The PDK used here is ASAP7 with modified .lib files: the timing, capacitance and power values were changed, while the .lef, .gds and wire RC files are unchanged. All results below are for the modified .lib, and differ from what the original PDK gives.

$ cat config.mk
export PLATFORM = asap7
export DESIGN_NAME = nav_ram_sched
export DESIGN_NICKNAME = d
export VERILOG_FILES = /design/src/rtl/nav_ram_sched.sv
export SDC_FILE = /design/constraint.sdc
export NUM_CORES = 1
export LEC_CHECK = 0
export ABC_AREA = 1
export BC_NLDM_LIB_FILES = /design/modified/asap7sc7p5t_AO_RVT_FF_nldm_211120.lib /design/modified/asap7sc7p5t_INVBUF_RVT_FF_nldm_220122.lib /design/modified/asap7sc7p5t_OA_RVT_FF_nldm_211120.lib /design/modified/asap7sc7p5t_SIMPLE_RVT_FF_nldm_211120.lib /design/modified/asap7sc7p5t_SEQ_RVT_FF_nldm_220123.lib
export BUFFER_PORTS_ARGS = -buffer_cell BUFx2_ASAP7_75t_R
export CELL_PAD_IN_SITES_DETAIL_PLACEMENT = 0
export CELL_PAD_IN_SITES_GLOBAL_PLACEMENT = 1
export CORE_UTILIZATION = 47
export CORNER = BC
export CTS_CLUSTER_DIAMETER = 10
export DETAILED_ROUTE_END_ITERATION = 16
export PLACE_DENSITY = 0.94
export SLEW_MARGIN = 20
export SYNTH_ARGS = -nofsm -noshare
export SYNTH_HDL_FRONTEND = slang
export SYNTH_SLANG_ARGS = --single-unit
$ cat constraint.sdc
# times in ps, capacitances in fF
create_clock -name clk -period 690 [get_ports clk]
set_clock_uncertainty 20 [all_clocks]
set_input_delay 34.5 -clock clk [delete_from_list [all_inputs] [get_ports clk]]
set_output_delay 34.5 -clock clk [all_outputs]
set_load 2 [all_outputs]
$ cat src/rtl/nav_ram_sched.sv
// ============================================================================
// nav_ram_sched : single-port nav-record RAM scheduler (skid write, RR arb)
// Optional: NAV_SCHED_WRAP_EN selects ring-buffer mode.   Revision: 1.0
// ============================================================================
`default_nettype none

module nav_ram_sched #(
  parameter int DW     = 93,
  parameter int AW     = 8,
  parameter int DEPTH  = 256,
  parameter int RD_LAT = 1
) (
  input  logic          clk,
  input  logic          rst_n,
  input  logic          wr_req_i,
  input  logic [DW-1:0] wr_data_i,
  input  logic          rd_req_i,
  input  logic [AW-1:0] rd_addr_i,
  output logic          rd_valid_o,
  output logic [DW-1:0] rd_data_o,
  output logic          rd_err_o,
  output logic          ram_en_o,
  output logic          ram_we_o,
  output logic [AW-1:0] ram_addr_o,
  output logic [DW-1:0] ram_wdata_o,
  input  logic [DW-1:0] ram_rdata_i,
  output logic [AW-1:0] wr_ptr_o,
  output logic [AW:0]   rec_cnt_o,
  output logic          ovf_o,
  input  logic          ovf_clr_i
);

  typedef enum logic [2:0] {
    S_IDLE = 3'd0,
    S_WR   = 3'd1,
    S_RD   = 3'd2,
    S_RW   = 3'd3,
    S_RSP  = 3'd4,
    S_ERR  = 3'd5
  } state_t;

  localparam logic [AW:0] DEPTH_C  = (AW+1)'(DEPTH);
  localparam logic [1:0]  LAT_LAST = 2'(RD_LAT - 1);

  state_t          state_q, state_d;
  logic            buf_full_q, buf_full_d;
  logic [DW-1:0]   buf_q, buf_d;
  logic            last_wr_q, last_wr_d;
  logic [AW-1:0]   wr_ptr_q, wr_ptr_d;
  logic [AW:0]     rec_cnt_q, rec_cnt_d;
  logic            ovf_q, ovf_d;
  logic [1:0]      lat_q, lat_d;
  logic [DW-1:0]   rd_data_q, rd_data_d;
  logic            ram_en_q, ram_we_q;
  logic [AW-1:0]   ram_addr_q;
  logic [DW-1:0]   ram_wdata_q;

  logic            full;
  logic            wr_grant;
  logic            rd_oob;
  logic            wr_accept;
  logic [AW-1:0]   wr_ptr_inc;

`ifdef NAV_SCHED_WRAP_EN
  localparam logic [AW-1:0] PTR_LAST = AW'(DEPTH - 1);
  assign full       = 1'b0;
  assign wr_ptr_inc = (wr_ptr_q == PTR_LAST) ? '0 : wr_ptr_q + AW'(1);
`else
  localparam logic [AW+1:0] DEPTH_W = (AW+2)'(DEPTH);
  // A record waiting in the skid buffer already owns a slot.
  assign full       = ({1'b0, rec_cnt_q} + {{(AW+1){1'b0}}, buf_full_q}) >= DEPTH_W;
  assign wr_ptr_inc = wr_ptr_q + AW'(1);
`endif

  assign wr_grant  = buf_full_q && (!rd_req_i || !last_wr_q);
  assign rd_oob    = {1'b0, rd_addr_i} >= rec_cnt_q;
  assign wr_accept = !full && (!buf_full_q || (state_q == S_WR));

  always_comb begin
    state_d    = state_q;
    buf_full_d = buf_full_q;
    buf_d      = buf_q;
    last_wr_d  = last_wr_q;
    wr_ptr_d   = wr_ptr_q;
    rec_cnt_d  = rec_cnt_q;
    ovf_d      = ovf_q;
    lat_d      = lat_q;
    rd_data_d  = rd_data_q;

    case (state_q)
      S_IDLE: begin
        if (wr_grant) begin
          state_d   = S_WR;
          last_wr_d = 1'b1;
        end else if (rd_req_i) begin
          state_d   = rd_oob ? S_ERR : S_RD;
          last_wr_d = 1'b0;
        end
      end
      S_WR: begin
        buf_full_d = 1'b0;
        wr_ptr_d   = wr_ptr_inc;
        if (rec_cnt_q != DEPTH_C) rec_cnt_d = rec_cnt_q + (AW+1)'(1);
        state_d    = S_IDLE;
      end
      S_RD: begin
        lat_d   = '0;
        state_d = S_RW;
      end
      S_RW: begin
        if (lat_q == LAT_LAST) begin
          rd_data_d = ram_rdata_i;
          state_d   = S_RSP;
        end else begin
          lat_d = lat_q + 2'd1;
        end
      end
      S_RSP, S_ERR: state_d = S_IDLE;
      default:      state_d = S_IDLE;
    endcase

    // Capture after the drain so a same-edge refill in S_WR keeps the buffer full.
    if (wr_req_i && wr_accept) begin
      buf_full_d = 1'b1;
      buf_d      = wr_data_i;
    end

    if (wr_req_i && !wr_accept) ovf_d = 1'b1;
    else if (ovf_clr_i)         ovf_d = 1'b0;
  end

  always_ff @(posedge clk or negedge rst_n) begin
    if (!rst_n) begin
      state_q     <= S_IDLE;
      buf_full_q  <= 1'b0;
      buf_q       <= '0;
      last_wr_q   <= 1'b0;
      wr_ptr_q    <= '0;
      rec_cnt_q   <= '0;
      ovf_q       <= 1'b0;
      lat_q       <= '0;
      rd_data_q   <= '0;
      ram_en_q    <= 1'b0;
      ram_we_q    <= 1'b0;
      ram_addr_q  <= '0;
      ram_wdata_q <= '0;
    end else begin
      state_q    <= state_d;
      buf_full_q <= buf_full_d;
      buf_q      <= buf_d;
      last_wr_q  <= last_wr_d;
      wr_ptr_q   <= wr_ptr_d;
      rec_cnt_q  <= rec_cnt_d;
      ovf_q      <= ovf_d;
      lat_q      <= lat_d;
      rd_data_q  <= rd_data_d;
      ram_en_q   <= (state_d == S_WR) || (state_d == S_RD);
      ram_we_q   <= (state_d == S_WR);
      if (state_d == S_WR) begin
        ram_addr_q  <= wr_ptr_q;
        ram_wdata_q <= buf_q;
      end else if (state_d == S_RD) begin
        ram_addr_q  <= rd_addr_i;
      end
    end
  end

  assign rd_valid_o  = (state_q == S_RSP) || (state_q == S_ERR);
  assign rd_err_o    = (state_q == S_ERR);
  assign rd_data_o   = (state_q == S_RSP) ? rd_data_q : '0;
  assign ram_en_o    = ram_en_q;
  assign ram_we_o    = ram_we_q;
  assign ram_addr_o  = ram_addr_q;
  assign ram_wdata_o = ram_wdata_q;
  assign wr_ptr_o    = wr_ptr_q;
  assign rec_cnt_o   = rec_cnt_q;
  assign ovf_o       = ovf_q;

endmodule

`default_nettype wire

$ cat asap7_excerpts/config.mk
# Excerpt of asap7/config.mk
# A value set with ?= is a default, which the design's own settings replace.
export DONT_USE_CELLS          = *x1p*_ASAP7* *xp*_ASAP7*
export DONT_USE_CELLS          += SDF* ICG*
export IO_PLACER_H             ?= M4
export IO_PLACER_V             ?= M5
export MIN_ROUTING_LAYER       ?= M2
export MIN_CLK_ROUTING_LAYER   ?= M4
export MAX_ROUTING_LAYER       ?= M7
$ cat asap7_excerpts/tech.lef
# Excerpt of asap7/lef/asap7_tech_1x_201209.lef
LAYER M2
  TYPE ROUTING ;
  DIRECTION HORIZONTAL ;
  WIDTH 0.018 ;
  PITCH 0.045 0.036 ;
END M2
LAYER M3
  TYPE ROUTING ;
  DIRECTION VERTICAL ;
  PITCH 0.036 ;
  WIDTH 0.018 ;
END M3
LAYER M4
  TYPE ROUTING ;
  DIRECTION HORIZONTAL ;
  PITCH 0.048 ;
  WIDTH 0.024 ;
END M4
LAYER M5
  TYPE ROUTING ;
  DIRECTION VERTICAL ;
  PITCH 0.048 ;
  WIDTH 0.024 ;
END M5
LAYER M6
  TYPE ROUTING ;
  DIRECTION HORIZONTAL ;
  PITCH 0.064 ;
  WIDTH 0.032 ;
END M6
LAYER M7
  TYPE ROUTING ;
  DIRECTION VERTICAL ;
  PITCH 0.064 ;
  WIDTH 0.032 ;
  TYPE ROUTING ;
  DIRECTION VERTICAL ;
END M7
# Excerpt of asap7/lef/asap7sc7p5t_28_R_1x_220121a.lef
SITE asap7sc7p5t
  CLASS CORE ;
  SIZE 0.054 BY 0.270 ;
END asap7sc7p5t
$ cat asap7_excerpts/setRC.tcl
# Excerpt of asap7/setRC.tcl
# Resistance in kohm and capacitance in fF, per um of wire. Final timing uses extracted values instead.
set_layer_rc -layer M2 -resistance 4.62311E-02 -capacitance 1.84542E-01
set_layer_rc -layer M3 -resistance 3.63251E-02 -capacitance 1.53955E-01
set_layer_rc -layer M4 -resistance 2.03083E-02 -capacitance 1.89434E-01
set_layer_rc -layer M5 -resistance 1.93005E-02 -capacitance 1.71593E-01
set_layer_rc -layer M6 -resistance 1.18619E-02 -capacitance 1.76146E-01
set_layer_rc -layer M7 -resistance 1.25311E-02 -capacitance 1.47030E-01
set_wire_rc -signal -resistance 3.23151E-02 -capacitance 1.73323E-01
set_wire_rc -clock -resistance 5.13971E-02 -capacitance 1.44549E-01
$ cat asap7_excerpts/modified/cells.lib
/* modified .lib: these are not the original PDK's values */
/* Excerpt of the modified library that the flow read. Cells: for some kinds of gate, the type with
   the most total area after synthesis of run 1. Some cells of the worst setup path after synthesis
   of run 1 are included. Delay tables are given for some arcs of that path, cut to the rows and
   columns near its slews and loads. Of an arc's conditions, only those that set its delay on the
   path are kept. The other tables are samples, cut to their first index points. Units and nominal
   conditions, the same in each file, are given once. Everything else is left out. */
/* /design/modified/asap7sc7p5t_AO_RVT_FF_nldm_211120.lib (modified) */
library (asap7sc7p5t_AO_RVT_FF_nldm_211120) {
  delay_model : table_lookup;
  capacitive_load_unit (1,ff);
  leakage_power_unit : "1pW";
  time_unit : "1ps";
  voltage_unit : "1V";
  input_threshold_pct_fall : 50;
  input_threshold_pct_rise : 50;
  nom_voltage : 0.77;
  output_threshold_pct_fall : 50;
  output_threshold_pct_rise : 50;
  slew_lower_threshold_pct_fall : 10;
  slew_lower_threshold_pct_rise : 10;
  slew_upper_threshold_pct_fall : 90;
  slew_upper_threshold_pct_rise : 90;
  lu_table_template (delay_template_7x7_x1) {
    variable_1 : input_net_transition;
    variable_2 : total_output_net_capacitance;
  }
  cell (AO21x1_ASAP7_75t_R) {
    area : 0.08748;
    leakage_power () {
      value : 58.2307;
    }
    pin (Y) {
      direction : output;
      function : "(A1 * A2) + (B)";
      timing () {
        related_pin : "A1";
        timing_sense : positive_unate;
        timing_type : combinational;
        cell_rise (delay_template_7x7_x1) {
          index_1 ("5, 10");
          index_2 ("0.72, 1.44");
          values ( \
            "17.966, 21.2804", \
            "19.2453, 22.565" \
          );
        }
      }
    }
    pin (A1) {
      direction : input;
      capacitance : 0.477406;
    }
    pin (A2) {
      direction : input;
      capacitance : 0.488313;
    }
    pin (B) {
      direction : input;
      capacitance : 0.488537;
    }
  }
}
/* /design/modified/asap7sc7p5t_INVBUF_RVT_FF_nldm_220122.lib (modified) */
library (asap7sc7p5t_INVBUF_RVT_FF_nldm_211120) {
  lu_table_template (delay_template_7x7_x1) {
    variable_1 : input_net_transition;
    variable_2 : total_output_net_capacitance;
  }
  cell (BUFx2_ASAP7_75t_R) {
    area : 0.0729;
    leakage_power () {
      value : 88.7182;
    }
    pin (Y) {
      direction : output;
      function : "A";
    }
    pin (A) {
      direction : input;
      capacitance : 0.473174;
    }
  }
  cell (BUFx6f_ASAP7_75t_R) {
    area : 0.1458;
    pin (Y) {
      direction : output;
      function : "A";
      timing () {
        related_pin : "A";
        timing_sense : positive_unate;
        timing_type : combinational;
        cell_fall (delay_template_7x7_x1) {
          index_1 ("5, 10");
          index_2 ("5.76, 11.52");
          values ( \
            "16.2175, 19.5611", \
            "18.2806, 21.6489" \
          );
        }
      }
    }
    pin (A) {
      direction : input;
      capacitance : 1.09319;
    }
  }
  cell (INVx1_ASAP7_75t_R) {
    area : 0.04374;
    leakage_power () {
      value : 36.5301;
    }
    pin (Y) {
      direction : output;
      function : "!A";
    }
    pin (A) {
      direction : input;
      capacitance : 0.574321;
    }
  }
  cell (INVx2_ASAP7_75t_R) {
    area : 0.05832;
    pin (Y) {
      direction : output;
      function : "!A";
      timing () {
        related_pin : "A";
        timing_sense : negative_unate;
        timing_type : combinational;
        cell_rise (delay_template_7x7_x1) {
          index_1 ("10, 20");
          index_2 ("1.44, 2.88");
          values ( \
            "5.6497, 7.67634", \
            "7.43306, 10.1366" \
          );
        }
      }
    }
    pin (A) {
      direction : input;
      capacitance : 1.10918;
    }
  }
}
/* /design/modified/asap7sc7p5t_OA_RVT_FF_nldm_211120.lib (modified) */
library (asap7sc7p5t_OA_RVT_FF_nldm_211120) {
  lu_table_template (delay_template_7x7_x1) {
    variable_1 : input_net_transition;
    variable_2 : total_output_net_capacitance;
  }
  cell (OAI21x1_ASAP7_75t_R) {
    area : 0.11664;
    leakage_power () {
      value : 54.9448;
    }
    pin (Y) {
      direction : output;
      function : "(!A1 * !A2) + (!B)";
      timing () {
        related_pin : "B";
        timing_sense : negative_unate;
        timing_type : combinational;
        when : "(!A1 * A2)";
        cell_rise (delay_template_7x7_x1) {
          index_1 ("10, 20");
          index_2 ("0.72, 1.44");
          values ( \
            "6.4628, 7.9268", \
            "8.41032, 10.4016" \
          );
        }
      }
    }
    pin (A1) {
      direction : input;
      capacitance : 0.929407;
    }
    pin (A2) {
      direction : input;
      capacitance : 0.80919;
    }
    pin (B) {
      direction : input;
      capacitance : 1.03417;
    }
  }
}
/* /design/modified/asap7sc7p5t_SIMPLE_RVT_FF_nldm_211120.lib (modified) */
library (asap7sc7p5t_SIMPLE_RVT_FF_nldm_250407) {
  lu_table_template (delay_template_7x7) {
    variable_1 : input_net_transition;
    variable_2 : total_output_net_capacitance;
  }
  power_lut_template (power_template_7x7) {
    variable_1 : input_transition_time;
    variable_2 : total_output_net_capacitance;
  }
  cell (AND2x2_ASAP7_75t_R) {
    area : 0.08748;
    cell_leakage_power : 94.1312;
    leakage_power () {
      value : 94.1312;
    }
    pin (Y) {
      direction : output;
      function : "(A * B)";
      timing () {
        related_pin : "A";
        timing_sense : positive_unate;
        timing_type : combinational;
        cell_rise (delay_template_7x7) {
          index_1 ("5, 10");
          index_2 ("1.44, 2.88");
          values ( \
            "19.4975, 22.8361", \
            "20.7989, 24.1343" \
          );
        }
      }
    }
    pin (A) {
      direction : input;
      capacitance : 0.593803;
    }
    pin (B) {
      direction : input;
      capacitance : 0.605862;
    }
  }
  cell (NAND2x1_ASAP7_75t_R) {
    area : 0.08748;
    cell_leakage_power : 45.2741;
    leakage_power () {
      value : 45.2741;
    }
    pin (Y) {
      direction : output;
      function : "(!A) + (!B)";
      timing () {
        related_pin : "B";
        timing_sense : negative_unate;
        timing_type : combinational;
        cell_fall (delay_template_7x7) {
          index_1 ("10, 20");
          index_2 ("0.72, 1.44");
          values ( \
            "5.90387, 7.64451", \
            "7.15015, 9.46074" \
          );
        }
      }
      internal_power () {
        related_pin : "B";
        rise_power (power_template_7x7) {
          index_1 ("5, 10");
          index_2 ("0.72, 1.44");
          values ( \
            "0.497265, 0.543671", \
            "0.453535, 0.493797" \
          );
        }
      }
    }
    pin (A) {
      direction : input;
      capacitance : 1.13293;
    }
    pin (B) {
      direction : input;
      capacitance : 1.13458;
    }
  }
  cell (NOR2x1_ASAP7_75t_R) {
    area : 0.08748;
    cell_leakage_power : 37.6158;
    leakage_power () {
      value : 37.6158;
    }
    pin (Y) {
      direction : output;
      function : "(!A * !B)";
      internal_power () {
        related_pin : "B";
        rise_power (power_template_7x7) {
          index_1 ("5, 10");
          index_2 ("0.72, 1.44, 2.88");
          values ( \
            "1.13642, 1.16268, 1.1838", \
            "1.10722, 1.129, 1.1577" \
          );
        }
      }
    }
    pin (A) {
      direction : input;
      capacitance : 0.904235;
    }
    pin (B) {
      direction : input;
      capacitance : 0.916478;
    }
  }
  cell (NOR2x2_ASAP7_75t_R) {
    area : 0.1458;
    pin (Y) {
      direction : output;
      function : "(!A * !B)";
      timing () {
        related_pin : "B";
        timing_sense : negative_unate;
        timing_type : combinational;
        cell_rise (delay_template_7x7) {
          index_1 ("10, 20, 40");
          index_2 ("1.44, 2.88, 5.76");
          values ( \
            "6.58271, 8.42997, 11.7956", \
            "8.14662, 10.5935, 14.5552", \
            "10.2452, 13.4172, 18.6032" \
          );
        }
      }
    }
    pin (A) {
      direction : input;
      capacitance : 1.7499;
    }
    pin (B) {
      direction : input;
      capacitance : 1.84806;
    }
  }
  cell (OR3x1_ASAP7_75t_R) {
    area : 0.08748;
    pin (Y) {
      direction : output;
      function : "(A) + (B) + (C)";
      timing () {
        related_pin : "A";
        timing_sense : positive_unate;
        timing_type : combinational;
        cell_fall (delay_template_7x7) {
          index_1 ("10, 20, 40");
          index_2 ("0.72, 1.44");
          values ( \
            "16.9229, 19.1712", \
            "19.4295, 21.6759", \
            "23.3492, 25.6718" \
          );
        }
      }
    }
    pin (A) {
      direction : input;
      capacitance : 0.503345;
    }
    pin (B) {
      direction : input;
      capacitance : 0.472154;
    }
    pin (C) {
      direction : input;
      capacitance : 0.497626;
    }
  }
  cell (OR4x1_ASAP7_75t_R) {
    area : 0.10206;
    cell_leakage_power : 41.657;
    leakage_power () {
      value : 41.657;
    }
    pin (Y) {
      direction : output;
      function : "(A) + (B) + (C) + (D)";
    }
    pin (A) {
      direction : input;
      capacitance : 0.505836;
    }
    pin (B) {
      direction : input;
      capacitance : 0.472507;
    }
    pin (C) {
      direction : input;
      capacitance : 0.471497;
    }
    pin (D) {
      direction : input;
      capacitance : 0.485441;
    }
  }
  cell (TIEHIx1_ASAP7_75t_R) {
    area : 0.04374;
    cell_leakage_power : 0.752416;
    leakage_power () {
      value : 0.752416;
    }
    pin (H) {
      direction : output;
      function : "1";
    }
  }
  cell (XOR2x2_ASAP7_75t_R) {
    area : 0.16038;
    cell_leakage_power : 94.632;
    leakage_power () {
      value : 94.632;
    }
    pin (Y) {
      direction : output;
      function : "(A * !B) + (!A * B)";
      timing () {
        related_pin : "A";
        timing_sense : non_unate;
        timing_type : combinational;
        cell_rise (delay_template_7x7) {
          index_1 ("5, 10");
          index_2 ("1.44, 2.88");
          values ( \
            "32.1551, 35.7538", \
            "34.1977, 37.8021" \
          );
        }
      }
    }
    pin (A) {
      direction : input;
      capacitance : 0.936076;
    }
    pin (B) {
      direction : input;
      capacitance : 1.01684;
    }
  }
}
/* /design/modified/asap7sc7p5t_SEQ_RVT_FF_nldm_220123.lib (modified) */
library (asap7sc7p5t_SEQ_RVT_FF_nldm_220123) {
  lu_table_template (delay_template_7x7) {
    variable_1 : input_net_transition;
    variable_2 : total_output_net_capacitance;
  }
  power_lut_template (passive_power_template_7x1) {
    variable_1 : input_transition_time;
  }
  cell (DFFASRHQNx1_ASAP7_75t_R) {
    area : 0.37908;
    leakage_power () {
      value : 236.432;
    }
    pin (QN) {
      direction : output;
      function : "IQN";
      timing () {
        related_pin : "CLK";
        timing_sense : non_unate;
        timing_type : rising_edge;
        cell_rise (delay_template_7x7) {
          index_1 ("5, 10");
          index_2 ("2.88, 5.76");
          values ( \
            "68.995, 83.4153", \
            "71.2718, 85.689" \
          );
        }
      }
    }
    pin (CLK) {
      direction : input;
      capacitance : 0.467931;
      internal_power () {
        when : "(!D * !RESETN * !SETN * !QN)";
        rise_power (passive_power_template_7x1) {
          index_1 ("5, 10");
          values ( \
            "0.42816, 0.421965" \
          );
        }
      }
    }
    pin (D) {
      direction : input;
      capacitance : 0.579789;
    }
    pin (RESETN) {
      direction : input;
      capacitance : 0.746705;
    }
    pin (SETN) {
      direction : input;
      capacitance : 1.08295;
    }
    ff (IQN,IQNN) {
      clear : "!SETN";
      clocked_on : "CLK";
      next_state : "!D";
      preset : "!RESETN";
    }
  }
}
(results with the modified .lib)
## The excerpt's cells in the synthesized netlist of run 1

Cells by type:

| cell | number | area (µm²) |
|---|---|---|
| DFFASRHQNx1 | 314 | 119.031 |
| NOR2x1 | 246 | 21.520 |
| NAND2x1 | 215 | 18.808 |
| OAI21x1 | 105 | 12.247 |
| INVx1 | 241 | 10.541 |
| AO21x1 | 97 | 8.486 |
| BUFx2 | 61 | 4.447 |
| XOR2x2 | 15 | 2.406 |
| BUFx6f | 7 | 1.021 |
| OR4x1 | 4 | 0.408 |
| AND2x2 | 4 | 0.350 |
| OR3x1 | 2 | 0.175 |
| NOR2x2 | 1 | 0.146 |
| INVx2 | 1 | 0.058 |
| TIEHIx1 | 1 | 0.044 |
| types not in the excerpt (10) | 135 | 14.842 |
| total | 1,449 | 214.530 |

## Worst setup path after synthesis of run 1, arc by arc

No wires, ideal clock.

| start of the path | value |
|---|---|
| kind | flip-flop to flip-flop |
| clock arrival at the launching flip-flop | 0.0 ps |

Arcs:

| cell | timing arc | transitions | input transition (ps) | output load (fF) | cell delay (ps) |
|---|---|---|---|---|---|
| DFFASRHQNx1 | CLK to QN | rise to rise | 0.0 | 3.45 | 69.6 |
| INVx1 | A to Y | rise to fall | 45.8 | 1.41 | 12.0 |
| OR3x1 | A to Y | fall to fall | 15.1 | 1.09 | 19.4 |
| BUFx6f | A to Y | fall to fall | 9.8 | 8.37 | 19.7 |
| INVx2 | A to Y | fall to rise | 12.8 | 1.27 | 5.9 |
| OA21x2 | A1 to Y | rise to rise | 6.7 | 1.03 | 17.4 |
| OAI21x1 | B to Y | rise to fall | 9.2 | 2.32 | 12.2 |
| NOR2x2 | B to Y | fall to rise | 17.7 | 4.55 | 12.3 |
| BUFx6f | A to Y | rise to rise | 16.7 | 7.78 | 21.0 |
| BUFx6f | A to Y | rise to rise | 13.9 | 11.33 | 22.3 |
| NAND2x1 | B to Y | rise to fall | 18.1 | 1.03 | 7.9 |
| OAI21x1 | B to Y | fall to rise | 10.0 | 0.58 | 6.2 |

| end of the path | value |
|---|---|
| arrival time | 225.8 ps |
| data required time | 646.9 ps |
| slack | 421.1 ps |

(results with the modified .lib)
==> out/qor.yml, run 1 <==
synthesized_instance_count: 1449
seqPwrFrac_pct: 36.3
via_per_inst: 6.15
relSlewSlack_pct: -8.38
cap_violations: 0
r2r.worst_path.cells: 5
routed-wl-m3_um: 3230
cellLeakagePower_nw: 151
post-route-drc-count: 0
regToRegStartpoint: "state_q[0]$_DFF_PN0_"
whs_ps: -0.449
placement.io_buffers: 414
grt_use_m3_pct: 23.9
yosys.cell_types.count: 25
m4_wirelength_um: 928
synth-adder-area-share_pct: 0
crit_path_max_delay_cell_type: "DFFASRHQNx1_ASAP7_75t_R"
first_global_vias: 16100
critical_path.cell_chain: "OR4x2 -> BUFx6f -> NAND2x1 -> OA21x2 -> BUFx2"
postSynthRegisterBits: 314
crit-reg2reg-capture: "rd_data_q[26]$_DFFE_PN0P_"
post_dp_cell_area_um2: 258
setup_total_negative_slack_ps: 0
violations_in_the_final_reports: "hold timing, slew limit"
worstSetupPathType: "flip-flop to flip-flop"
power_per_cell_area_mw_per_mm2: 14900
synth-simple-area-share_pct: 21.0
ys_warns: 1
synth_largest_type_area_fraction_pct: 55.5
timing.critical_path.arrival_ps: 497
chipWidth_um: 23.4
p_sw_mw: 1.34
initial_cell_density_of_the_core_pct: 47.8
post_synth_xor_area_fraction_pct: 1.12
post-route-cell-area_um2: 326
residual_overflow_from_global_routing: 0
chipHeight_um: 23.4
end_kind: "flip-flop"
grt_first_pass_wirelength_um: 8340
worstSkewPairLatency_ps: 80
cts_num_sinks: 314
detailedRoute.firstIterationViolations: 457
filler_cells_inserted: 1710
dr.pass1.iters: 4
status: "complete, but fails checks"
synth_seq_area_share_pct: 55.5
layout-drive-gt1-share_pct: 47.5
clock_root_buffer_master: "BUFx8_ASAP7_75t_R"
timing.final.crit_share_pct: 66.4
min_delay_path_depth: 7
vdd.ir_drop.worst_mv: 6.79
critical_path.max_stage_delay_ps: 89
htree_depth: 1
global_route.usage.m4_pct: 3.99
clock_tree.buffer_depth: 3
cp.buffers_inverters: 2
wirelength_routed_um: 6290
async_reset_ff_share_pct: 100
mean_post_synth_cell_area_um2: 0.148
cts_tree: "done"
critical_path.startpoint_type: "flip-flop"
worstHoldStart: "wr_data_i[50]"
dominantRegCellSynth: "DFFASRHQNx1_ASAP7_75t_R"
dp_slack_ps: 291
cts-buffers-inserted: 19
clk_network_pwr_share_pct: 12.9
hold_class: "input port to flip-flop"
worst_path_setup_slack_after_routing_ps: 232
synth-compound-area-share_pct: 14.4
area_growth_syn_to_layout_pct: 51.8
clock.fmax_mhz: 2180
crit_family: "simple AND/OR/NAND/NOR gates"
globalRouteTotalUtil_pct: 11.7
grt.busiest_layer: "M2"
sw_frac_of_total_pct: 27.6
grt_use_m2_pct: 26.3
detailroute.via_count: 19200
pins_over_their_slew_limit: 33
finalCoreUtilization_pct: 72.5
tightestPinTransition_ps: 347
clock_pin_slew_worst_setup_and_hold_paths_ps: 20
grt_start_max_net_pins: 152
cp_data_required_time_ps: 729
internal_pwr_total_mw: 3.51
main_combinational_cell_family_by_area_after_synthesis: "simple AND/OR/NAND/NOR gates"
synth_top_cell_by_area: "DFFASRHQNx1_ASAP7_75t_R"
timing.final.hold_violations: 1
mappedNetlistArea_um2: 215
num-nets-final: 3156
timing.final.setup_violations: 0
hold_path_end: "buf_q[50]$_DFFE_PN0P_"
fp.dieArea_um2: 546
m2_wl_um: 1840
ioPinCount: 415
setup.reg_to_reg.worst_slack_ps: 232
drt.antenna.violating_nets: 0
place_congestion: 0.563
rows: 78
layout_min_cycle_time_ps: 458
wire_length_per_cell_after_detailed_routing_um: 2.01
antenna-diode-count: 0
power_frac_comb_pct: 50.7
dpl.hpwl_um: 3490
rsz0062_at_grt: "no"
synth_area_leaders: "DFFASRHQNx1_ASAP7_75t_R (55%), NOR2x1_ASAP7_75t_R (10%), NAND2x1_ASAP7_75t_R (8.8%)"
cp_max_fo: 151
core_area_um2: 449
==> cell type report <==
| type | instances | area, um2 | area share, % |
|---|---|---|---|
| clock buffers | 25 | 6.23 | 1.91 |
| tie cells | 314 | 13.7 | 4.22 |
| well taps | 156 | 4.55 | 1.40 |
| clock inverters | 8 | 0.714 | 0.219 |
| repair buffers | 1254 | 92.4 | 28.4 |
| flip-flops and latches | 314 | 119 | 36.6 |
| multi-input cells | 812 | 78.4 | 24.1 |
| inverters | 242 | 10.6 | 3.25 |
==> placed cells by master (no fill, tap or decap) <==
master / instances
OR4x1_ASAP7_75t_R: 3
BUFx6f_ASAP7_75t_R: 6
AO21x1_ASAP7_75t_R: 97
BUFx4f_ASAP7_75t_R: 3
XOR2x2_ASAP7_75t_R: 15
OR3x1_ASAP7_75t_R: 2
AND2x2_ASAP7_75t_R: 4
BUFx16f_ASAP7_75t_R: 17
BUFx8_ASAP7_75t_R: 5
NOR2x1_ASAP7_75t_R: 245
NAND3x1_ASAP7_75t_R: 9
BUFx2_ASAP7_75t_R: 1244
NOR3x1_ASAP7_75t_R: 11
OR5x1_ASAP7_75t_R: 2
AND4x1_ASAP7_75t_R: 1
INVx6_ASAP7_75t_R: 1
NAND2x1_ASAP7_75t_R: 214
NOR2x2_ASAP7_75t_R: 2
OA21x2_ASAP7_75t_R: 97
DFFASRHQNx1_ASAP7_75t_R: 314
BUFx3_ASAP7_75t_R: 4
INVx1_ASAP7_75t_R: 241
INVx2_ASAP7_75t_R: 1
NAND2x2_ASAP7_75t_R: 1
INVx3_ASAP7_75t_R: 5
INVx8_ASAP7_75t_R: 1
OR4x2_ASAP7_75t_R: 1
TIEHIx1_ASAP7_75t_R: 314
AOI21x1_ASAP7_75t_R: 1
AO32x1_ASAP7_75t_R: 1
OAI21x1_ASAP7_75t_R: 105
OR2x2_ASAP7_75t_R: 1
INVx4_ASAP7_75t_R: 1
==> metrics by stage <==
| stage | power, mW | cells | hold WS [ps] |
|---|---|---|---|
| floorplan | 3.22 | 1762 | -10.7 |
| global placement | 3.60 | 2262 | 25.6 |
| detailed placement | 3.62 | 2262 | 21.1 |
| CTS | 4.57 | 2757 | -57.1 |
| global route | 4.95 | 3125 | -2.59 |
| finish | 4.84 | 3125 | -0.449 |
==> routing by layer <==
layer / part of all wire, % / up-vias
M4: 15 / 263
M6: 0 / 0
M7: 0 / -
M5: 4.5 / 0
M1: - / 7077
M3: 51 / 1770
M2: 29 / 10100
==> worst reg2reg max path: stages (launching register included) <==
cell and delay (ps):
DFFASRHQNx1_ASAP7_75t_R 89, OR4x2_ASAP7_75t_R 69, BUFx6f_ASAP7_75t_R 82, NAND2x1_ASAP7_75t_R 137
OA21x2_ASAP7_75t_R 23, BUFx2_ASAP7_75t_R 18
==> cells by family after synthesis <==
family / after synthesis
AND/OR/NAND/NOR: 496
buffers and inverters: 322
flip-flops: 314
AO/OA/AOI/OAI: 301
XOR/XNOR: 15
other: 1
==> power by group through the flow <==
| stage | registers [mW] | clock network, mW | logic (mW) |
|---|---|---|---|
| 3_5_place_dp | 1.77 | 0 | 1.86 |
| 5_1_grt | 1.78 | 0.647 | 2.53 |
| 2_1_floorplan | 1.73 | 0 | 1.49 |
| 3_3_place_gp | 1.76 | 0 | 1.84 |
| 6_report | 1.76 | 0.627 | 2.46 |
| 4_1_cts | 1.74 | 0.630 | 2.20 |
==> sequential cells by signal, summed over array words and instances, names as in the netlist <==
register	count
last_wr_q	1
buf_full_q	1
ram_addr_o	8
ram_wdata_o	93
ram_en_o	1
buf_q	93
ovf_o	1
rd_data_q	93
ram_we_o	1
lat_q	2
rec_cnt_o	9
state_q	3
wr_ptr_o	8
==> repair_timing <==
action,4_1_cts,5_1_grt
endpoints found under the hold margin,314,185
setup buffers,0,0
endpoints found under the setup margin,0,0
hold buffers,462,367
==> synthesized netlist by cell type (2+ instances only) <==
master and number:
INVx1_ASAP7_75t_R 241, DFFASRHQNx1_ASAP7_75t_R 314, AND2x2_ASAP7_75t_R 4, BUFx6f_ASAP7_75t_R 7, OAI21x1_ASAP7_75t_R 105, XOR2x2_ASAP7_75t_R 15
OA21x2_ASAP7_75t_R 97, OR3x1_ASAP7_75t_R 2, OR5x1_ASAP7_75t_R 2, NOR2x1_ASAP7_75t_R 246, BUFx2_ASAP7_75t_R 61, NAND3x1_ASAP7_75t_R 9
NAND2x1_ASAP7_75t_R 215, BUFx3_ASAP7_75t_R 11, NOR3x1_ASAP7_75t_R 11, OR4x1_ASAP7_75t_R 4, AO21x1_ASAP7_75t_R 97
==> worst max path at each step <==
stage / startpoint / to / cells after the start
final: state_q[0]$_DFF_PN0_ / rd_data_q[26]$_DFFE_PN0P_ / 5
after global routing: state_q[0]$_DFF_PN0_ / buf_q[86]$_DFFE_PN0P_ / 10
after CTS: state_q[0]$_DFF_PN0_ / buf_q[85]$_DFFE_PN0P_ / 10
after floorplan: state_q[2]$_DFF_PN0_ / buf_q[56]$_DFFE_PN0P_ / 11
after detailed placement: state_q[0]$_DFF_PN0_ / buf_q[10]$_DFFE_PN0P_ / 8
after global placement: state_q[0]$_DFF_PN0_ / buf_q[8]$_DFFE_PN0P_ / 8
No activity file was read; power rests on OpenSTA's default activity.
==> run 2, diff against run 1 <==
--- a/config.mk
+++ b/config.mk
@@ -10,11 +10,11 @@
 export BUFFER_PORTS_ARGS = -buffer_cell BUFx2_ASAP7_75t_R
 export CELL_PAD_IN_SITES_DETAIL_PLACEMENT = 0
 export CELL_PAD_IN_SITES_GLOBAL_PLACEMENT = 1
-export CORE_UTILIZATION = 47
+export CORE_UTILIZATION = 43
 export CORNER = BC
 export CTS_CLUSTER_DIAMETER = 10
 export DETAILED_ROUTE_END_ITERATION = 16
-export PLACE_DENSITY = 0.94
+export PLACE_DENSITY = 0.88
 export SLEW_MARGIN = 20
 export SYNTH_ARGS = -nofsm -noshare
 export SYNTH_HDL_FRONTEND = slang
==> constraint.sdc (replaced) <==
# times in ps, capacitances in fF
create_clock -name clk -period 440 [get_ports clk]
set_clock_uncertainty 20 [all_clocks]
set_input_delay 22 -clock clk [delete_from_list [all_inputs] [get_ports clk]]
set_output_delay 22 -clock clk [all_outputs]
set_load 2 [all_outputs]
(results with the modified .lib)
==> out/qor.yml, run 2 (synthesized netlist as in run 1, its figures left out) <==
cts_num_sinks: 314  # unchanged
cellLeakagePower_nw: 162  # was 151 nW
num-nets-final: 3358  # was 3156
place_congestion: 0.584  # was 0.563
globalRouteTotalUtil_pct: 10.3  # was 11.7%
cp_data_required_time_ps: 478  # was 729 ps
min_delay_path_depth: 8  # was 7
cap_violations: 0  # unchanged
worstSkewPairLatency_ps: 84  # was 80 ps
dpl.hpwl_um: 3620  # was 3490 um
rsz0062_at_grt: "no"  # unchanged
residual_overflow_from_global_routing: 0  # unchanged
layout-drive-gt1-share_pct: 50.8  # was 47.5%
instances_no_fill: 3337  # was 3125
worstHoldStart: "wr_data_i[13]"  # was wr_data_i[50]
chipWidth_um: 24.3  # was 23.4 um
placement.io_buffers: 414  # unchanged
vdd.ir_drop.worst_mv: 8.88  # was 6.79 mV
antenna-diode-count: 0  # unchanged
layout_commonest_cell: "BUFx2_ASAP7_75t_R"  # unchanged
clock_pin_slew_worst_setup_and_hold_paths_ps: 18  # was 20 ps
placedCellCount: 2285  # was 2262
r2r.worst_path.cells: 10  # was 5
routed-wl-m3_um: 3400  # was 3230 um
timing.critical_path.arrival_ps: 418  # was 497 ps
timing.final.hold_violations: 0  # was 1
wirelength_routed_um: 6560  # was 6290 um
chipHeight_um: 24.3  # was 23.4 um
drt.antenna.violating_nets: 0  # unchanged
via_per_inst: 6.08  # was 6.15
pins_over_their_slew_limit: 0  # was 33
rows: 82  # was 78
layout_min_cycle_time_ps: 380  # was 458 ps
hold_class: "input port to flip-flop"  # unchanged
relSlewSlack_pct: 20.3  # was -8.38%
hold_path_end: "buf_q[13]$_DFFE_PN0P_"  # was buf_q[50]$_DFFE_PN0P_
timing.final.crit_share_pct: 86.3  # was 66.4%
first_global_vias: 15900  # was 16100
status: "finished clean"  # was complete, but fails checks
core_area_um2: 494  # was 449 um2
ioPinCount: 415  # unchanged
most-common-layout-cells: "BUFx2_ASAP7_75t_R (1429), DFFASRHQNx1_ASAP7_75t_R (314), TIEHIx1_ASAP7_75t_R (314)"  # was BUFx2_ASAP7_75t_R (1244), DFFASRHQNx1_ASAP7_75t_R (314), TIEHIx1_ASAP7_75t_R (314)
cp_max_fo: 23  # was 151
setup.reg_to_reg.worst_slack_ps: 60  # was 232 ps
fp.dieArea_um2: 592  # was 546 um2
crit-reg2reg-capture: "buf_q[43]$_DFFE_PN0P_"  # was rd_data_q[26]$_DFFE_PN0P_
wire_length_per_cell_after_detailed_routing_um: 1.96  # was 2.01 um
clock_tree.buffer_depth: 3  # unchanged
detailroute.via_count: 20300  # was 19200
m2_wl_um: 1970  # was 1840 um
power_per_cell_area_mw_per_mm2: 22600  # was 14900 mW/mm2
dr.pass1.iters: 4  # unchanged
clock.fmax_mhz: 2630  # was 2180 MHz
cts-buffers-inserted: 20  # was 19
detailedRoute.firstIterationViolations: 459  # was 457
area_growth_syn_to_layout_pct: 59.3  # was 51.8%
worstSetupPathType: "flip-flop to flip-flop"  # unchanged
end_kind: "flip-flop"  # unchanged
grt_start_max_net_pins: 117  # was 152
htree_depth: 1  # unchanged
clock_root_buffer_master: "BUFx8_ASAP7_75t_R"  # unchanged
post-route-drc-count: 0  # unchanged
initial_cell_density_of_the_core_pct: 43.4  # was 47.8%
critical_path.startpoint_type: "flip-flop"  # unchanged
setup_total_negative_slack_ps: 0  # unchanged
timing.final.setup_violations: 0  # unchanged
regToRegStartpoint: "state_q[0]$_DFF_PN0_"  # unchanged
critical_path.startpoint: "state_q[0]$_DFF_PN0_"  # unchanged
tightestPinTransition_ps: 255  # was 347 ps
m4_wirelength_um: 905  # was 928 um
grt_first_pass_wirelength_um: 8060  # was 8340 um
cts_tree: "done"  # unchanged
[run 2: report_power, final]
group          total, mW  switching [mW]  internal, mW
clock               1.07           0.380         0.691
sequential          2.76           0.414          2.35
combinational       3.88            1.34          2.54
total               7.71            2.13          5.58
[run 2: per-stage QoR]
stage	hold slack (ps)	util (%)	total power, mW	setup slack [ps]	cell area (um2)
3_5_place_dp	11.6	52.6	5.65	103	260
2_1_floorplan	-23.2	-	5.04	171	228
3_3_place_gp	13.8	52.6	5.61	107	260
5_1_grt	-0.0266	69.2	7.88	51.1	342
6_report	1.34	69.2	7.71	60.1	342
4_1_cts	-70.2	61.1	7.23	67.9	302
[run 2: routing by layer]
metal	vias to the layer above	GRT usage, %	part of all wire [%]
M5	2	2.84	4.3
M2	10700	23.5	30
M3	1809	21.2	52
M7	-	0	0.015
M6	2	0	0
M4	268	3.00	14
M1	7483	-	-
[run 2: worst max-delay path by stage]
| stage | to | slack (ps) | depth (start not counted) |
|---|---|---|---|
| floorplan | buf_q[56]$_DFFE_PN0P_ | 171 | 11 |
| global placement | buf_q[47]$_DFFE_PN0P_ | 107 | 8 |
| detailed placement | buf_q[48]$_DFFE_PN0P_ | 103 | 8 |
| CTS | buf_q[54]$_DFFE_PN0P_ | 68 | 10 |
| global route | buf_q[47]$_DFFE_PN0P_ | 51 | 10 |
| finish | buf_q[43]$_DFFE_PN0P_ | 60 | 10 |
[run 2: worst max-delay path, cell delays in order (launching register included)]
cell	delay, ps
DFFASRHQNx1_ASAP7_75t_R	89
OR3x1_ASAP7_75t_R	45
INVx2_ASAP7_75t_R	11
OA21x2_ASAP7_75t_R	19
OAI21x1_ASAP7_75t_R	13
NOR2x2_ASAP7_75t_R	27
BUFx3_ASAP7_75t_R	56
NAND2x1_ASAP7_75t_R	9
BUFx2_ASAP7_75t_R	20
OAI21x1_ASAP7_75t_R	6
BUFx2_ASAP7_75t_R	21
[run 2: layout make-up]
type	count	area, um2
tie	314	13.7
multi-input combinational	812	78.4
clock buffer	26	6.84
sequential	314	119
clock inverter	10	1.30
inverter	242	10.6
tap	164	4.78
fill	1899	152
timing repair buffer	1455	107
[run 2: repair_timing]
item / in CTS / in global routing
endpoints found under the setup margin: 0 / 0
hold endpoints to repair: 341 / 200
setup buffers: 0 / 0
hold buffers: 467 / 549
==> run 3, diff against run 2 <==
--- a/config.mk
+++ b/config.mk
@@ -14,7 +14,7 @@
 export CORNER = BC
 export CTS_CLUSTER_DIAMETER = 10
 export DETAILED_ROUTE_END_ITERATION = 16
-export PLACE_DENSITY = 0.88
+export PLACE_DENSITY = 0.93
 export SLEW_MARGIN = 20
 export SYNTH_ARGS = -nofsm -noshare
 export SYNTH_HDL_FRONTEND = slang
(results with the modified .lib)
==> out/qor.yml, run 3 (synthesized netlist as in run 1, its figures left out) <==
rows: 82  # unchanged
fp.dieArea_um2: 592  # unchanged
area_growth_syn_to_layout_pct: 59.3  # about the same
whs_ps: -23.6  # was 1.34 ps
crit_family: "flip-flops"  # was buffers and inverters
m4_wirelength_um: 1030  # was 905 um
dpl.hpwl_um: 3560  # was 3620 um
layout_min_cycle_time_ps: 374  # was 380 ps
critical_path.max_stage_delay_ps: 89  # about the same
most-common-layout-cells: "BUFx2_ASAP7_75t_R (1436), DFFASRHQNx1_ASAP7_75t_R (314), TIEHIx1_ASAP7_75t_R (314)"  # was BUFx2_ASAP7_75t_R (1429), DFFASRHQNx1_ASAP7_75t_R (314), TIEHIx1_ASAP7_75t_R (314)
violations_in_the_final_reports: "hold timing"
timing.final.crit_share_pct: 84.9  # was 86.3%
cts-buffers-inserted: 20  # unchanged
chipHeight_um: 24.3  # unchanged
timing.critical_path.arrival_ps: 332  # was 418 ps
grt_start_max_net_pins: 94  # was 117
via_per_inst: 6.20  # was 6.08
placement.io_buffers: 414  # unchanged
cp.buffers_inverters: 2  # was 4
tightestPinTransition_ps: 226  # was 255 ps
clock_root_buffer_master: "BUFx8_ASAP7_75t_R"  # unchanged
residual_overflow_from_global_routing: 0  # unchanged
initial_cell_density_of_the_core_pct: 43.4  # unchanged
detailedRoute.firstIterationViolations: 491  # was 459
layout_commonest_cell: "BUFx2_ASAP7_75t_R"  # unchanged
grt_first_pass_wirelength_um: 8270  # was 8060 um
instances_no_fill: 3338  # was 3337
placedCellCount: 2282  # was 2285
worstSkewPairLatency_ps: 86  # was 84 ps
pins_over_their_slew_limit: 0  # unchanged
filler_cells_inserted: 1670  # was 1899
antenna-diode-count: 0  # unchanged
critical_path.cell_chain: "NAND2x2 -> BUFx6f -> NOR2x1 -> BUFx2"  # was OR3x1 -> INVx2 -> OA21x2 -> OAI21x1 -> NOR2x2 -> BUFx3 -> NAND2x1 -> BUFx2 -> OAI21x1 -> BUFx2
vdd.ir_drop.worst_mv: 7.69  # was 8.88 mV
post-route-drc-count: 0  # unchanged
layout-drive-gt1-share_pct: 50.9  # was 50.8%
clock.fmax_mhz: 2680  # was 2630 MHz
dr.pass1.iters: 4  # unchanged
cp_data_required_time_ps: 398  # was 478 ps
globalRouteTotalUtil_pct: 10.5  # was 10.3%
status: "complete, but fails checks"  # was finished clean
finalCoreUtilization_pct: 69.2  # about the same
critical_path.startpoint_type: "flip-flop"  # unchanged
timing.final.hold_violations: 27  # was 0
num-nets-final: 3360  # was 3358
routed-wl-m3_um: 3580  # was 3400 um
hold_class: "input port to flip-flop"  # unchanged
clock_tree.buffer_depth: 3  # unchanged
cp_max_fo: 30  # was 23
ioPinCount: 415  # unchanged
cap_violations: 0  # unchanged
chipWidth_um: 24.3  # unchanged
cellLeakagePower_nw: 161  # was 162 nW
cts_num_sinks: 314  # unchanged
m2_wl_um: 2040  # was 1970 um
cts_tree: "done"  # unchanged
end_kind: "primary output"  # was flip-flop
rsz0062_at_grt: "no"  # unchanged
detailroute.via_count: 20700  # was 20300
drt.antenna.violating_nets: 0  # unchanged
htree_depth: 1  # unchanged
core_area_um2: 494  # unchanged
power_per_cell_area_mw_per_mm2: 22700  # was 22600 mW/mm2
wirelength_routed_um: 6970  # was 6560 um
first_global_vias: 16100  # was 15900
relSlewSlack_pct: 29.4  # was 20.3%
crit_path_max_delay_cell_type: "DFFASRHQNx1_ASAP7_75t_R"  # unchanged
worstSetupPathType: "flip-flop to primary output"  # was flip-flop to flip-flop
setup_total_negative_slack_ps: 0  # unchanged
place_congestion: 0.579  # was 0.584
wire_length_per_cell_after_detailed_routing_um: 2.09  # was 1.96 um
timing.final.setup_violations: 0  # unchanged
clock_pin_slew_worst_setup_and_hold_paths_ps: 17  # was 18 ps
==> run 3: cell types whose count changed in the layout (fill, tap and decap cells not counted), sizes merged <==
cell	before	now
BUF	1481	1482
==> run 3: area by class of cell <==
type                            instances  area, um2  share of cell area [%]
Tap cell                              164       4.78                    1.40
Tie cell                              314       13.7                    4.02
Clock buffer                           25       6.43                    1.88
Multi-Input combinational cell        812       78.4                    23.0
Inverter                              242       10.6                    3.10
Timing Repair Buffer                 1457        107                    31.4
Sequential cell                       314        119                    34.8
Clock inverter                         10       1.40                   0.410
==> run 3: what timing repair did <==
action                    4_1_cts  5_1_grt
hold endpoints to repair      436      202
setup buffers                   0        0
hold buffers                  464      557
==> run 3: final timing paths <==
| check | slack (ps) | startpoint | cells after the start | end |
|---|---|---|---|---|
| setup / recovery | 66 | state_q[0]$_DFF_PN0_ | 4 | rd_data_o[62] |
| hold / removal | -24 | ram_rdata_i[64] | 5 | rd_data_q[64]$_DFFE_PN0P_ |
| setup reg to reg | 68 | state_q[0]$_DFF_PN0_ | 10 | buf_q[50]$_DFFE_PN0P_ |
| hold reg to reg | 40 | buf_full_q$_DFFE_PN0P_ | 1 | buf_full_q$_DFFE_PN0P_ |
| max in group asynchronous | 240 | rst_n | 7 | rd_data_q[37]$_DFFE_PN0P_ |
| min in group asynchronous | 1 | rst_n | 6 | ram_wdata_o[5]$_DFFE_PN0P_ |
==> run 3: where the power goes <==
group	switching (mW)	leakage (nW)	internal, mW	total (mW)
logic	1.37	109	2.56	3.93
registers	0.422	45.1	2.35	2.77
clock network	0.385	7.38	0.658	1.04
==> run 3: per-layer routing <==
layer / GRT usage [%] / up-vias
M5: 2.54 / 2
M1: - / 7486
M2: 24.1 / 10900
M7: 0 / -
M6: 0 / 0
M4: 3.31 / 286
M3: 21.7 / 2038
==> run 3: worst min-delay path, cell delays in order <==
cell                delay (ps)
BUFx2_ASAP7_75t_R           13
BUFx2_ASAP7_75t_R           15
BUFx2_ASAP7_75t_R           15
OA21x2_ASAP7_75t_R          18
BUFx2_ASAP7_75t_R           16
==> run 3: metrics by stage <==
step / hold WS, ps / worst slack (ps) / instance area [um2] / power [mW]
6_report: -23.6 / 66.4 / 342 / 7.74
5_1_grt: -26.8 / 55.6 / 342 / 7.90
4_1_cts: -73.2 / 75.6 / 301 / 7.21
3_5_place_dp: 13.1 / 110 / 259 / 5.66
3_3_place_gp: 12.3 / 118 / 259 / 5.62
2_1_floorplan: -23.2 / 171 / 228 / 5.04
